`src/rtl/alu_pkg.sv`:
```
// Shared opcode encodings and FSM state type for the multi-cycle ALU.
package alu_pkg;

   localparam logic [3:0] OP_ADD  = 4'b0000;
   localparam logic [3:0] OP_SUB  = 4'b0001;
   localparam logic [3:0] OP_MUL  = 4'b0010;
   localparam logic [3:0] OP_DIV  = 4'b0011;
   localparam logic [3:0] OP_SHL  = 4'b0100;
   localparam logic [3:0] OP_SHR  = 4'b0101;
   localparam logic [3:0] OP_GT   = 4'b0110;
   localparam logic [3:0] OP_LT   = 4'b0111;
   localparam logic [3:0] OP_EQ   = 4'b1000;
   localparam logic [3:0] OP_AND  = 4'b1001;
   localparam logic [3:0] OP_OR   = 4'b1010;
   localparam logic [3:0] OP_NAND = 4'b1011;
   localparam logic [3:0] OP_NOR  = 4'b1100;

   typedef enum logic [1:0] {
      IDLE = 2'd0,
      BUSY = 2'd1,
      DONE = 2'd2
   } state_t;

   // True for the opcodes handled by the iterative datapath.
   function automatic logic is_iter(input logic [3:0] op);
      return (op == OP_MUL) || (op == OP_DIV);
   endfunction

endpackage

```
`src/rtl/alu_mc_iter.sv`:
```
// Iterative one-bit-per-cycle datapath shared by unsigned multiply (shift-add)
// and unsigned divide (restoring). lo/hi present the post-step values.
module alu_mc_iter
   import alu_pkg::*;
#(
   parameter int unsigned WIDTH = 32
) (
   input  logic             clk,
   input  logic             rst_n,
   input  logic             start,
   input  logic             is_div,
   input  logic [WIDTH-1:0] x,
   input  logic [WIDTH-1:0] y,
   output logic             done_c,
   output logic [WIDTH-1:0] lo_c,
   output logic [WIDTH-1:0] hi_c
);

   localparam int unsigned CW = $clog2(WIDTH) + 1;

   logic [WIDTH-1:0] acc;
   logic [WIDTH-1:0] q;
   logic [WIDTH-1:0] yr;
   logic             div_r;
   logic [CW-1:0]    cnt;

   logic [WIDTH:0]   sum;
   logic [WIDTH:0]   shifted;
   logic [WIDTH:0]   diff;
   logic             ge;
   logic [WIDTH-1:0] acc_n;
   logic [WIDTH-1:0] q_n;

   // One step: mul adds the multiplicand and shifts {acc,q} right;
   // div shifts {acc,q} left and keeps the subtraction if it does not borrow.
   always_comb begin
      sum     = {1'b0, acc} + {1'b0, (q[0] ? yr : {WIDTH{1'b0}})};
      shifted = {acc, q[WIDTH-1]};
      ge      = shifted >= {1'b0, yr};
      diff    = shifted - {1'b0, yr};
      if (div_r) begin
         acc_n = ge ? diff[WIDTH-1:0] : shifted[WIDTH-1:0];
         q_n   = {q[WIDTH-2:0], ge};
      end else begin
         acc_n = sum[WIDTH:1];
         q_n   = {sum[0], q[WIDTH-1:1]};
      end
   end

   assign done_c = (cnt == CW'(1));
   assign lo_c   = q_n;
   assign hi_c   = acc_n;

   always_ff @(posedge clk or negedge rst_n) begin
      if (!rst_n) begin
         acc   <= '0;
         q     <= '0;
         yr    <= '0;
         div_r <= 1'b0;
         cnt   <= '0;
      end else if (start) begin
         acc   <= '0;
         q     <= x;
         yr    <= y;
         div_r <= is_div;
         cnt   <= CW'(WIDTH);
      end else if (cnt != '0) begin
         acc <= acc_n;
         q   <= q_n;
         cnt <= cnt - CW'(1);
      end
   end

endmodule

```
`src/rtl/alu_mc.sv`:
```
// Multi-cycle ALU: valid/ready request, single-cycle ops registered at accept,
// iterative mul/div, result held in DONE until the consumer takes it.
module alu_mc
   import alu_pkg::*;
#(
   parameter int unsigned WIDTH = 32,
   parameter int unsigned SHW   = $clog2(WIDTH)
) (
   input  logic             clk,
   input  logic             rst_n,
   input  logic             in_valid,
   output logic             in_ready,
   input  logic [3:0]       opselect,
   input  logic [WIDTH-1:0] x,
   input  logic [WIDTH-1:0] y,
   output logic             out_valid,
   input  logic             out_ready,
   output logic [WIDTH-1:0] res,
   output logic             v,
   output logic             zero
);

   state_t state;
   state_t state_nxt;

   logic             is_div_q;
   logic             divz_q;

   logic             start_c;
   logic             wr_c;
   logic [WIDTH-1:0] wr_res_c;
   logic             wr_v_c;

   logic [WIDTH-1:0] sc_res_c;
   logic             sc_v_c;
   logic [WIDTH-1:0] sum_c;
   logic [WIDTH-1:0] dif_c;

   logic             it_done_c;
   logic [WIDTH-1:0] it_lo_c;
   logic [WIDTH-1:0] it_hi_c;

   alu_mc_iter #(.WIDTH(WIDTH)) u_iter (
      .clk    (clk),
      .rst_n  (rst_n),
      .start  (start_c),
      .is_div (opselect == OP_DIV),
      .x      (x),
      .y      (y),
      .done_c (it_done_c),
      .lo_c   (it_lo_c),
      .hi_c   (it_hi_c)
   );

   // Single-cycle datapath, evaluated on the live operands at the handshake.
   always_comb begin
      sum_c    = x + y;
      dif_c    = x - y;
      sc_res_c = '0;
      sc_v_c   = 1'b0;
      case (opselect)
         OP_ADD: begin
            sc_res_c = sum_c;
            sc_v_c   = (x[WIDTH-1] == y[WIDTH-1]) && (sum_c[WIDTH-1] != x[WIDTH-1]);
         end
         OP_SUB: begin
            sc_res_c = dif_c;
            sc_v_c   = (x[WIDTH-1] != y[WIDTH-1]) && (dif_c[WIDTH-1] != x[WIDTH-1]);
         end
         OP_SHL:  sc_res_c = x << y[SHW-1:0];
         OP_SHR:  sc_res_c = x >> y[SHW-1:0];
         OP_GT:   sc_res_c = {{(WIDTH-1){1'b0}}, ($signed(x) > $signed(y))};
         OP_LT:   sc_res_c = {{(WIDTH-1){1'b0}}, ($signed(x) < $signed(y))};
         OP_EQ:   sc_res_c = {{(WIDTH-1){1'b0}}, (x == y)};
         OP_AND:  sc_res_c = x & y;
         OP_OR:   sc_res_c = x | y;
         OP_NAND: sc_res_c = ~(x & y);
         OP_NOR:  sc_res_c = ~(x | y);
         default: begin
            sc_res_c = '0;
            sc_v_c   = 1'b1;
         end
      endcase
   end

   always_ff @(posedge clk or negedge rst_n) begin
      if (!rst_n) state <= IDLE;
      else        state <= state_nxt;
   end

   // Next-state and result-write selection.
   always_comb begin
      state_nxt = state;
      start_c   = 1'b0;
      wr_c      = 1'b0;
      wr_res_c  = '0;
      wr_v_c    = 1'b0;
      case (state)
         IDLE: begin
            if (in_valid) begin
               if (is_iter(opselect)) begin
                  start_c   = 1'b1;
                  state_nxt = BUSY;
               end else begin
                  wr_c      = 1'b1;
                  wr_res_c  = sc_res_c;
                  wr_v_c    = sc_v_c;
                  state_nxt = DONE;
               end
            end
         end
         BUSY: begin
            if (it_done_c) begin
               wr_c      = 1'b1;
               wr_res_c  = (is_div_q && divz_q) ? {WIDTH{1'b1}} : it_lo_c;
               wr_v_c    = is_div_q ? divz_q : (it_hi_c != '0);
               state_nxt = DONE;
            end
         end
         DONE: begin
            if (out_ready) state_nxt = IDLE;
         end
         default: state_nxt = IDLE;
      endcase
   end

   always_ff @(posedge clk or negedge rst_n) begin
      if (!rst_n) begin
         res       <= '0;
         v         <= 1'b0;
         zero      <= 1'b0;
         in_ready  <= 1'b1;
         out_valid <= 1'b0;
         is_div_q  <= 1'b0;
         divz_q    <= 1'b0;
      end else begin
         in_ready  <= (state_nxt == IDLE);
         out_valid <= (state_nxt == DONE);
         if (start_c) begin
            is_div_q <= (opselect == OP_DIV);
            divz_q   <= (y == '0);
         end
         if (wr_c) begin
            res  <= wr_res_c;
            v    <= wr_v_c;
            zero <= (wr_res_c == '0);
         end
      end
   end

endmodule

```
`config.mk`:
```
export PLATFORM = asap7
export DESIGN_NAME = alu_mc
export DESIGN_NICKNAME = d
export VERILOG_FILES = /design/src/rtl/alu_pkg.sv /design/src/rtl/alu_mc_iter.sv /design/src/rtl/alu_mc.sv
export SDC_FILE = /design/constraint.sdc
export NUM_CORES = 1
export LEC_CHECK = 0
export ABC_AREA = 1
export ABC_CLOCK_PERIOD_IN_PS = 590
export BUFFER_PORTS_ARGS = -buffer_cell BUFx3_ASAP7_75t_R
export CAP_MARGIN = 0
export CORE_MARGIN = 0.5
export CORE_UTILIZATION = 50
export CORNER = TC
export CTS_CLUSTER_DIAMETER = 40
export DETAILED_ROUTE_END_ITERATION = 8
export GPL_TIMING_DRIVEN = 0
export MAX_ROUTING_LAYER = M5
export PLACE_DENSITY = 0.71
export SLEW_MARGIN = 20
export SYNTH_ARGS = -nofsm -noshare
export SYNTH_HDL_FRONTEND = slang
export SYNTH_SLANG_ARGS = --single-unit
```
`constraint.sdc`:
```
# times in ps, capacitances in fF
create_clock -name clk -period 590 [get_ports clk]
set_input_delay 118 -clock clk [delete_from_list [all_inputs] [get_ports clk]]
set_output_delay 118 -clock clk [all_outputs]
set_load 1 [all_outputs]
```
`asap7_excerpts/config.mk`:
```
# Some lines of asap7/config.mk
# The design's config.mk overrides what is set with ?=.
export DONT_USE_CELLS          = *x1p*_ASAP7* *xp*_ASAP7*
export DONT_USE_CELLS          += SDF* ICG*
export IO_PLACER_H             ?= M4
export IO_PLACER_V             ?= M5
export MIN_ROUTING_LAYER       ?= M2
export MIN_CLK_ROUTING_LAYER   ?= M4
export MAX_ROUTING_LAYER       ?= M7
```
`asap7_excerpts/tech.lef`:
```
# Some lines of asap7/lef/asap7_tech_1x_201209.lef
LAYER M1
  TYPE ROUTING ;
  DIRECTION VERTICAL ;
  PITCH 0.036 ;
  WIDTH 0.018 ;
END M1
LAYER M2
  TYPE ROUTING ;
  DIRECTION HORIZONTAL ;
  WIDTH 0.018 ;
  PITCH 0.045 0.036 ;
END M2
LAYER M3
  TYPE ROUTING ;
  DIRECTION VERTICAL ;
  PITCH 0.036 ;
  WIDTH 0.018 ;
END M3
LAYER M4
  TYPE ROUTING ;
  DIRECTION HORIZONTAL ;
  PITCH 0.048 ;
  WIDTH 0.024 ;
END M4
LAYER M5
  TYPE ROUTING ;
  DIRECTION VERTICAL ;
  PITCH 0.048 ;
  WIDTH 0.024 ;
END M5
LAYER M6
  TYPE ROUTING ;
  DIRECTION HORIZONTAL ;
  PITCH 0.064 ;
  WIDTH 0.032 ;
END M6
LAYER M7
  TYPE ROUTING ;
  DIRECTION VERTICAL ;
  PITCH 0.064 ;
  WIDTH 0.032 ;
  TYPE ROUTING ;
  DIRECTION VERTICAL ;
END M7
# Some lines of asap7/lef/asap7sc7p5t_28_R_1x_220121a.lef
SITE asap7sc7p5t
  CLASS CORE ;
  SIZE 0.054 BY 0.270 ;
END asap7sc7p5t
```
`asap7_excerpts/setRC.tcl`:
```
# Some lines of asap7/setRC.tcl
# Resistance in kohm and capacitance in fF, per um of wire. Final timing uses extracted values instead.
set_layer_rc -layer M2 -resistance 4.62311E-02 -capacitance 1.84542E-01
set_layer_rc -layer M3 -resistance 3.63251E-02 -capacitance 1.53955E-01
set_layer_rc -layer M4 -resistance 2.03083E-02 -capacitance 1.89434E-01
set_layer_rc -layer M5 -resistance 1.93005E-02 -capacitance 1.71593E-01
set_layer_rc -layer M6 -resistance 1.18619E-02 -capacitance 1.76146E-01
set_layer_rc -layer M7 -resistance 1.25311E-02 -capacitance 1.47030E-01
set_wire_rc -signal -resistance 3.23151E-02 -capacitance 1.73323E-01
set_wire_rc -clock -resistance 5.13971E-02 -capacitance 1.44549E-01
```
`asap7_excerpts/cells.lib`:
```
/* An excerpt, not the whole library; the values are those that the flow read. It holds, for a
   selection of cell families, the type with the most total area after synthesis. Some cells of the
   worst setup path after synthesis are included. Delay tables are given for some arcs of that path,
   cut to the rows and columns near its slews and loads. Units and nominal conditions, the same in
   each file, are given once. Other cells, attributes and tables are omitted. */
/* asap7/lib/NLDM/asap7sc7p5t_AO_RVT_TT_nldm_211120.lib.gz */
library (asap7sc7p5t_AO_RVT_TT_nldm_211120) {
  delay_model : table_lookup;
  capacitive_load_unit (1,ff);
  leakage_power_unit : "1pW";
  time_unit : "1ps";
  voltage_unit : "1V";
  nom_temperature : 25;
  nom_voltage : 0.7;
  operating_conditions (PVT_0P7V_25C) {
    process : 1;
    temperature : 25;
    voltage : 0.7;
  }
  lu_table_template (delay_template_7x7_x1) {
    variable_1 : input_net_transition;
    variable_2 : total_output_net_capacitance;
  }
  cell (AO21x1_ASAP7_75t_R) {
    area : 0.08748;
    pin (Y) {
      direction : output;
      function : "(A1 * A2) + (B)";
      max_capacitance : 46.08;
      timing () {
        related_pin : "A1";
        timing_sense : positive_unate;
        timing_type : combinational;
        cell_fall (delay_template_7x7_x1) {
          index_1 ("20, 40, 80");
          index_2 ("0.72, 1.44");
          values ( \
            "24.4273, 27.4572", \
            "29.9196, 33.0527", \
            "37.4254, 40.6912" \
          );
        }
      }
    }
    pin (A1) {
      direction : input;
      capacitance : 0.556025;
    }
    pin (A2) {
      direction : input;
      capacitance : 0.57002;
    }
    pin (B) {
      direction : input;
      capacitance : 0.570737;
    }
  }
  cell (AOI21x1_ASAP7_75t_R) {
    area : 0.11664;
    leakage_power () {
      value : 126.959;
    }
    pin (Y) {
      direction : output;
      function : "(!A1 * !B) + (!A2 * !B)";
      max_capacitance : 23.04;
    }
    pin (A1) {
      direction : input;
      capacitance : 1.11252;
    }
    pin (A2) {
      direction : input;
      capacitance : 0.963289;
    }
    pin (B) {
      direction : input;
      capacitance : 1.13437;
    }
  }
}
/* asap7/lib/NLDM/asap7sc7p5t_OA_RVT_TT_nldm_211120.lib.gz */
library (asap7sc7p5t_OA_RVT_TT_nldm_211120) {
  lu_table_template (delay_template_7x7_x1) {
    variable_1 : input_net_transition;
    variable_2 : total_output_net_capacitance;
  }
  cell (OAI21x1_ASAP7_75t_R) {
    area : 0.11664;
    pin (Y) {
      direction : output;
      function : "(!A1 * !A2) + (!B)";
      max_capacitance : 46.08;
      timing () {
        related_pin : "A1";
        timing_sense : negative_unate;
        timing_type : combinational;
        cell_fall (delay_template_7x7_x1) {
          index_1 ("20, 40, 80");
          index_2 ("0.72, 1.44, 2.88");
          values ( \
            "10.4612, 12.9974, 17.48", \
            "12.9795, 16.0822, 21.3603", \
            "16.2554, 20.3794, 27.0943" \
          );
        }
      }
    }
    pin (A1) {
      direction : input;
      capacitance : 1.1124;
    }
    pin (A2) {
      direction : input;
      capacitance : 0.952497;
    }
    pin (B) {
      direction : input;
      capacitance : 1.25069;
    }
  }
}
/* asap7/lib/NLDM/asap7sc7p5t_SEQ_RVT_TT_nldm_220123.lib */
library (asap7sc7p5t_SEQ_RVT_TT_nldm_220123) {
  cell (DFFASRHQNx1_ASAP7_75t_R) {
    area : 0.37908;
    leakage_power () {
      value : 288.555;
    }
    pin (QN) {
      direction : output;
      function : "IQN";
      max_capacitance : 46.08;
    }
    pin (CLK) {
      direction : input;
      capacitance : 0.462899;
    }
    pin (D) {
      direction : input;
      capacitance : 0.561679;
    }
    pin (RESETN) {
      direction : input;
      capacitance : 0.73979;
    }
    pin (SETN) {
      direction : input;
      capacitance : 1.07945;
    }
    ff (IQN,IQNN) {
      clear : "!SETN";
      clocked_on : "CLK";
      next_state : "!D";
      preset : "!RESETN";
    }
  }
}
/* asap7/lib/NLDM/asap7sc7p5t_SIMPLE_RVT_TT_nldm_211120.lib.gz */
library (asap7sc7p5t_SIMPLE_RVT_TT_nldm_211120) {
  lu_table_template (delay_template_7x7_x1) {
    variable_1 : input_net_transition;
    variable_2 : total_output_net_capacitance;
  }
  cell (AND2x2_ASAP7_75t_R) {
    area : 0.08748;
    pin (Y) {
      direction : output;
      function : "(A * B)";
      max_capacitance : 92.16;
      timing () {
        related_pin : "B";
        timing_sense : positive_unate;
        timing_type : combinational;
        cell_rise (delay_template_7x7_x1) {
          index_1 ("20, 40");
          index_2 ("1.44, 2.88, 5.76");
          values ( \
            "24.0901, 27.6689, 33.958", \
            "29.1856, 32.8519, 39.2134" \
          );
        }
      }
    }
    pin (A) {
      direction : input;
      capacitance : 0.483326;
    }
    pin (B) {
      direction : input;
      capacitance : 0.526322;
    }
  }
  cell (NAND2x1_ASAP7_75t_R) {
    area : 0.08748;
    leakage_power () {
      value : 91.2355;
    }
    pin (Y) {
      direction : output;
      function : "(!A) + (!B)";
      max_capacitance : 46.08;
    }
    pin (A) {
      direction : input;
      capacitance : 0.990183;
    }
    pin (B) {
      direction : input;
      capacitance : 0.990331;
    }
  }
  cell (NOR2x1_ASAP7_75t_R) {
    area : 0.08748;
    pin (Y) {
      direction : output;
      function : "(!A * !B)";
      max_capacitance : 46.08;
      timing () {
        related_pin : "A";
        timing_sense : negative_unate;
        timing_type : combinational;
        cell_rise (delay_template_7x7_x1) {
          index_1 ("10, 20, 40");
          index_2 ("0.72, 1.44");
          values ( \
            "11.0345, 13.9278", \
            "13.4771, 16.6966", \
            "16.7342, 20.6124" \
          );
        }
      }
    }
    pin (A) {
      direction : input;
      capacitance : 1.00136;
    }
    pin (B) {
      direction : input;
      capacitance : 1.01718;
    }
  }
}
```
# The excerpt's cells in the synthesized netlist
synth_cell_usage:
  columns: ["cell", "n", "area_um2"]
  rows:
  - ["DFFASRHQNx1", 141, 53.450]
  - ["NAND2x1", 564, 49.339]
  - ["AOI21x1", 359, 41.874]
  - ["NOR2x1", 464, 40.591]
  - ["OAI21x1", 333, 38.841]
  - ["AO21x1", 289, 25.282]
  - ["AND2x2", 171, 14.959]
  - ["other types (41)", 1365, 129.412]
  - ["all cells", 3686, 393.747]

# Slew, load and delay along the worst setup path after synthesis
# No wires, ideal clock.
synth_launch:
  path_kind: "in2reg"
  port_arrival_ps: 118.0
synth_arcs:
  columns: ["cell", "arc", "edge_in_out", "input_transition_ps", "load_fF", "arc_delay_ps"]
  rows:
  - ["BUFx3", "A to Y", "fall to fall", 0.0, 5.46, 20.5]
  - ["XNOR2x2", "A to Y", "fall to rise", 16.8, 4.50, 38.7]
  - ["INVx1", "A to Y", "rise to fall", 25.4, 4.90, 26.8]
  - ["NOR2x2", "A to Y", "fall to rise", 36.6, 2.15, 17.8]
  - ["AND2x2", "B to Y", "rise to rise", 27.7, 2.09, 27.7]
  - ["NAND2x1", "B to Y", "rise to fall", 14.9, 1.13, 10.6]
  - ["AOI21x1", "B to Y", "fall to rise", 12.3, 2.92, 21.3]
  - ["OAI21x1", "A1 to Y", "rise to fall", 32.3, 2.39, 18.2]
  - ["AO21x1", "A1 to Y", "fall to fall", 22.6, 0.39, 23.7]
  - ["OA211x2", "B to Y", "fall to fall", 8.0, 0.63, 33.9]
  - ["BUFx3", "A to Y", "fall to fall", 12.8, 2.42, 20.9]
  - ["FAx1", "CI to CON", "fall to rise", 10.3, 1.76, 28.5]
  - ["OAI22x1", "A2 to Y", "rise to fall", 50.6, 0.57, 17.6]
  - ["OR4x1", "D to Y", "fall to fall", 18.7, 1.13, 41.6]
  - ["AOI21x1", "B to Y", "fall to rise", 17.0, 0.99, 15.1]
  - ["NAND2x1", "A to Y", "rise to fall", 17.7, 0.95, 11.0]
  - ["OAI21x1", "A2 to Y", "fall to rise", 10.7, 0.99, 12.9]
  - ["NAND2x1", "A to Y", "rise to fall", 17.4, 1.57, 13.0]
  - ["NOR2x1", "B to Y", "fall to rise", 16.0, 1.29, 13.9]
  - ["NAND3x1", "A to Y", "rise to fall", 17.5, 1.00, 11.0]
  - ["NOR2x1", "A to Y", "fall to rise", 14.1, 1.21, 14.1]
  - ["NAND3x1", "C to Y", "rise to fall", 15.8, 0.95, 11.9]
  - ["OAI21x1", "A2 to Y", "fall to rise", 13.6, 0.56, 11.9]
synth_path_end:
  arrival_ps: 580.7
  t_required_ps: 564.1
  slack_ps: -16.6

==> qor.yml <==
status:
  status: "finished clean"
worst_setup_path:
  reg2reg_depth: 22
  worst_ep_required_time_ps: 647
  path_cells: "BUFx3 -> XNOR2x2 -> AND2x2 -> AND2x4 -> NAND2x1 -> AOI21x1 -> OAI21x1 -> AO21x1 -> OA211x2 -> FAx1 -> OAI22x1 -> OR4x1 -> AOI21x1 -> NAND2x1 -> OAI21x1 -> NAND2x1 -> NOR2x1 -> NAND3x1 -> NOR2x2 -> NAND3x1 -> OAI21x1"
  reg2reg_from: "u_iter.q[0]$_DFFE_PN0P_"
  max_stage_delay_ps: 46
  timing.rr.end: "v$_DFFE_PN0P_"
  reg2reg_slack_ps: 20
  startpoint_type: "input port"
  cp_max_fo: 6
  slowest_stage: "FAx1"
  worstPathArrival_ps: 631
  end_kind: "register"
  crit_type: "in -> reg"
timing:
  finalCritPeriodShare_pct: 97.4
  fin_crit_ps: 575
  tightest_slew_ps: 124
  setup_viol: 0
  skew_ps: 13.1
  fmax_mhz: 1740
  rsz0062_at_grt: "false"
  hold_viol: 0
  finalMaxSlewViolations: 0
  slew_headroom_pct: 61.3
power_and_ir_drop:
  p_total_w: 0.00454
  powerDensity_nw_per_um2: 10600
  peakVddDrop_v: 0.00493
  leakage_nw: 318
global_routing:
  grt_overflow: 0
  grt_pass1_wl_um: 17700
  track_usage_pct: 22.8
  grt_pass1_vias: 29453
  grt_max_degree: 45
final_layout:
  final_core_util_pct: 55.0
  diodes: 0
  area_delta_synth_final_pct: 8.57
  layout.nets: 4039
  drive_above_1_share_pct: 23.3
flow_run:
  maxCapViolCount: 0
floorplanning:
  core-area_um2: 778
  dieWidth_um: 29.1
  row_count: 103
  pin_count: 108
  die_h_um: 29.1
  die-area_um2: 845
  initial_utilization_pct: 50.6
yosys:
  synth_cell_type_count: 48
  yosys_warnings: 1
  synth-seq-area-share_pct: 13.6
  async_reset_ff_share_pct: 100
  netlist_area_um2: 394
  postSynthAreaPerCell_um2: 0.107
  yosys_most_used_dff: "DFFASRHQNx1"
  ys_seq_elements: 141
  synthCells: 3686
cts:
  htreeDepth: 4
  clock_path_buffers: 2
  clk_latency_ps: 86
  cts_buffers: 17
  cts_sinks: 141
  clk_pin_slew_worst_paths_ps: 13
  cts_tree: "built"
  cts_hold_buf: 0
  clock-root-buffer: "BUFx8"
place:
  gp_congestion: 0.845
  io_buffers: 72
  hpwl_um: 10700
route:
  dr.first_iter.drc_count: 516
  wl_um: 12400
  drc_errors: 0
  wire_per_inst_um: 2.93
  first_pass_iters: 6
  via_count: 33794
  ant_nets: 0
  via_per_inst: 7.98
hold_path:
  hold_path_class: "in -> async"
==> report_power, final <==
group	switching, W	internal (W)
sequential	0.000150	0.000481
clock	0.000150	0.000213
combinational	0.00219	0.00135
==> Yosys cell counts, drive strengths merged (2+ instances only) <==
library cell / number / area [um^2]
OAI22: 29 / 4.23
AO21: 290 / 25.4
XNOR2: 49 / 8.09
OA21: 128 / 13.1
NOR2: 503 / 46.3
AOI22: 7 / 1.02
AO22: 13 / 1.71
OAI21: 333 / 38.8
FA: 5 / 1.02
BUF: 192 / 16.5
NOR3: 21 / 3.37
DFFASRHQN: 141 / 53.5
AOI221: 33 / 6.74
OR3: 45 / 3.94
INV: 464 / 20.7
MAJ: 7 / 0.919
AOI211: 6 / 1.05
NAND3: 37 / 5.93
OR5: 5 / 0.583
AND2: 175 / 15.5
AND3: 107 / 9.36
OR4: 7 / 0.714
OR2: 17 / 1.49
XOR2: 87 / 14.0
OA22: 2 / 0.292
AOI21: 359 / 41.9
NAND2: 598 / 54.3
OA211: 12 / 1.40
AO221: 10 / 1.46
==> worst max-delay path: cells and delay by family <==
kind | cells | cell delay, ps
AO/OA/AOI/OAI | 8 | 188
buffers and inverters | 1 | 22
AND/OR/NAND/NOR | 10 | 203
XOR/XNOR | 1 | 38
adder cells (fa/ha/maj) | 1 | 46
==> cells by family (layout without fill, tap and decap cells) <==
logic type / Yosys count / count (layout) / synth area share [%]
compound gates: 1224 / 1224 / 34.9
xor+xnor: 136 / 136 / 5.61
fa+ha+maj: 12 / 12 / 0.492
buf+inv: 656 / 805 / 9.45
flops: 141 / 141 / 13.6
other cells: 1 / 141 / 0.0111
simple gates: 1516 / 1516 / 36.0
==> flip-flops by register name, summed over array words and instances (netlist names), 6 cells and up <==
| signal | cells |
|---|---|
| res | 32 |
| u_iter.acc | 32 |
| u_iter.cnt | 6 |
| u_iter.q | 32 |
| u_iter.yr | 32 |
==> final cells by class <==
class / count / area, um^2
Inverter: 464 / 21.0
Fill cell: 4480 / 350
Buffer: 191 / 16.6
Tap cell: 258 / 7.52
Clock buffer: 19 / 5.58
Tie cell: 141 / 6.17
Timing Repair Buffer: 118 / 11.2
Multi-Input combinational cell: 2888 / 304
Sequential cell: 141 / 53.5
Clock inverter: 13 / 1.75
==> how the worst max path moves through the flow <==
stage,startpoint,endpoint,slack (ps),depth (start not counted)
6_report,y[14],zero$_DFFE_PN0P_,15,21
5_1_grt,u_iter.q[0]$_DFFE_PN0P_,v$_DFFE_PN0P_,2,22
4_1_cts,u_iter.q[0]$_DFFE_PN0P_,v$_DFFE_PN0P_,-0.6,22
3_5_place_dp,y[10],zero$_DFFE_PN0P_,-116,23
3_3_place_gp,y[10],zero$_DFFE_PN0P_,-113,23
2_1_floorplan,y[4],zero$_DFFE_PN0P_,0.4,22
==> cell usage in the layout (no fill, tap or decap), drive strengths merged <==
master and n:
DFFASRHQN 141, AND3 107, INV 475, NOR3 21
AO211 1, AO32 1, AOI211 6, MAJ 7
XNOR2 49, XOR2 87, NAND2 598, AO21 290
OA22 2, AO22 13, FA 5, CKINVDC 2
OR4 7, NOR2 503, OAI21 333, OR5 5
AND4 1, OR2 17, OA211 12, AOI21 359
BUF 328, OR3 45, OAI22 29, TIEHI 141
OA21 128, AOI22 7, AOI221 33, AND2 175
NAND3 37, AO221 10
==> metrics by stage <==
step | std cells | hold WS (ps) | worst slack (ps) | TNS [ps] | cell area [um^2]
finish | 4233 | 37.8 | 15.4 | 0 | 428
global route | 4233 | 42.7 | 1.93 | 0 | 428
CTS | 4196 | 38.0 | -0.628 | -0.628 | 423
detailed placement | 4159 | 58.7 | -116 | -251 | 415
global placement | 4156 | 57.7 | -113 | -238 | 414
floorplan | 3826 | 55.7 | 0.404 | 0 | 400
==> timing repair <==
action,CTS,global route
gates resized for setup,5,26
setup endpoints to repair,2,2
pin swaps,4,28
setup buffers,5,38
==> routing by layer <==
layer	GRT usage (%)	vias to the layer above	wire length (um)
M7	-	-	0
M6	-	0	0
M5	4.84	0	532
M4	2.09	308	1390
M3	40.7	2458	6740
M2	36.6	18617	3720
M1	-	12411	-
Note: power is estimated with default switching activity, not from simulation.
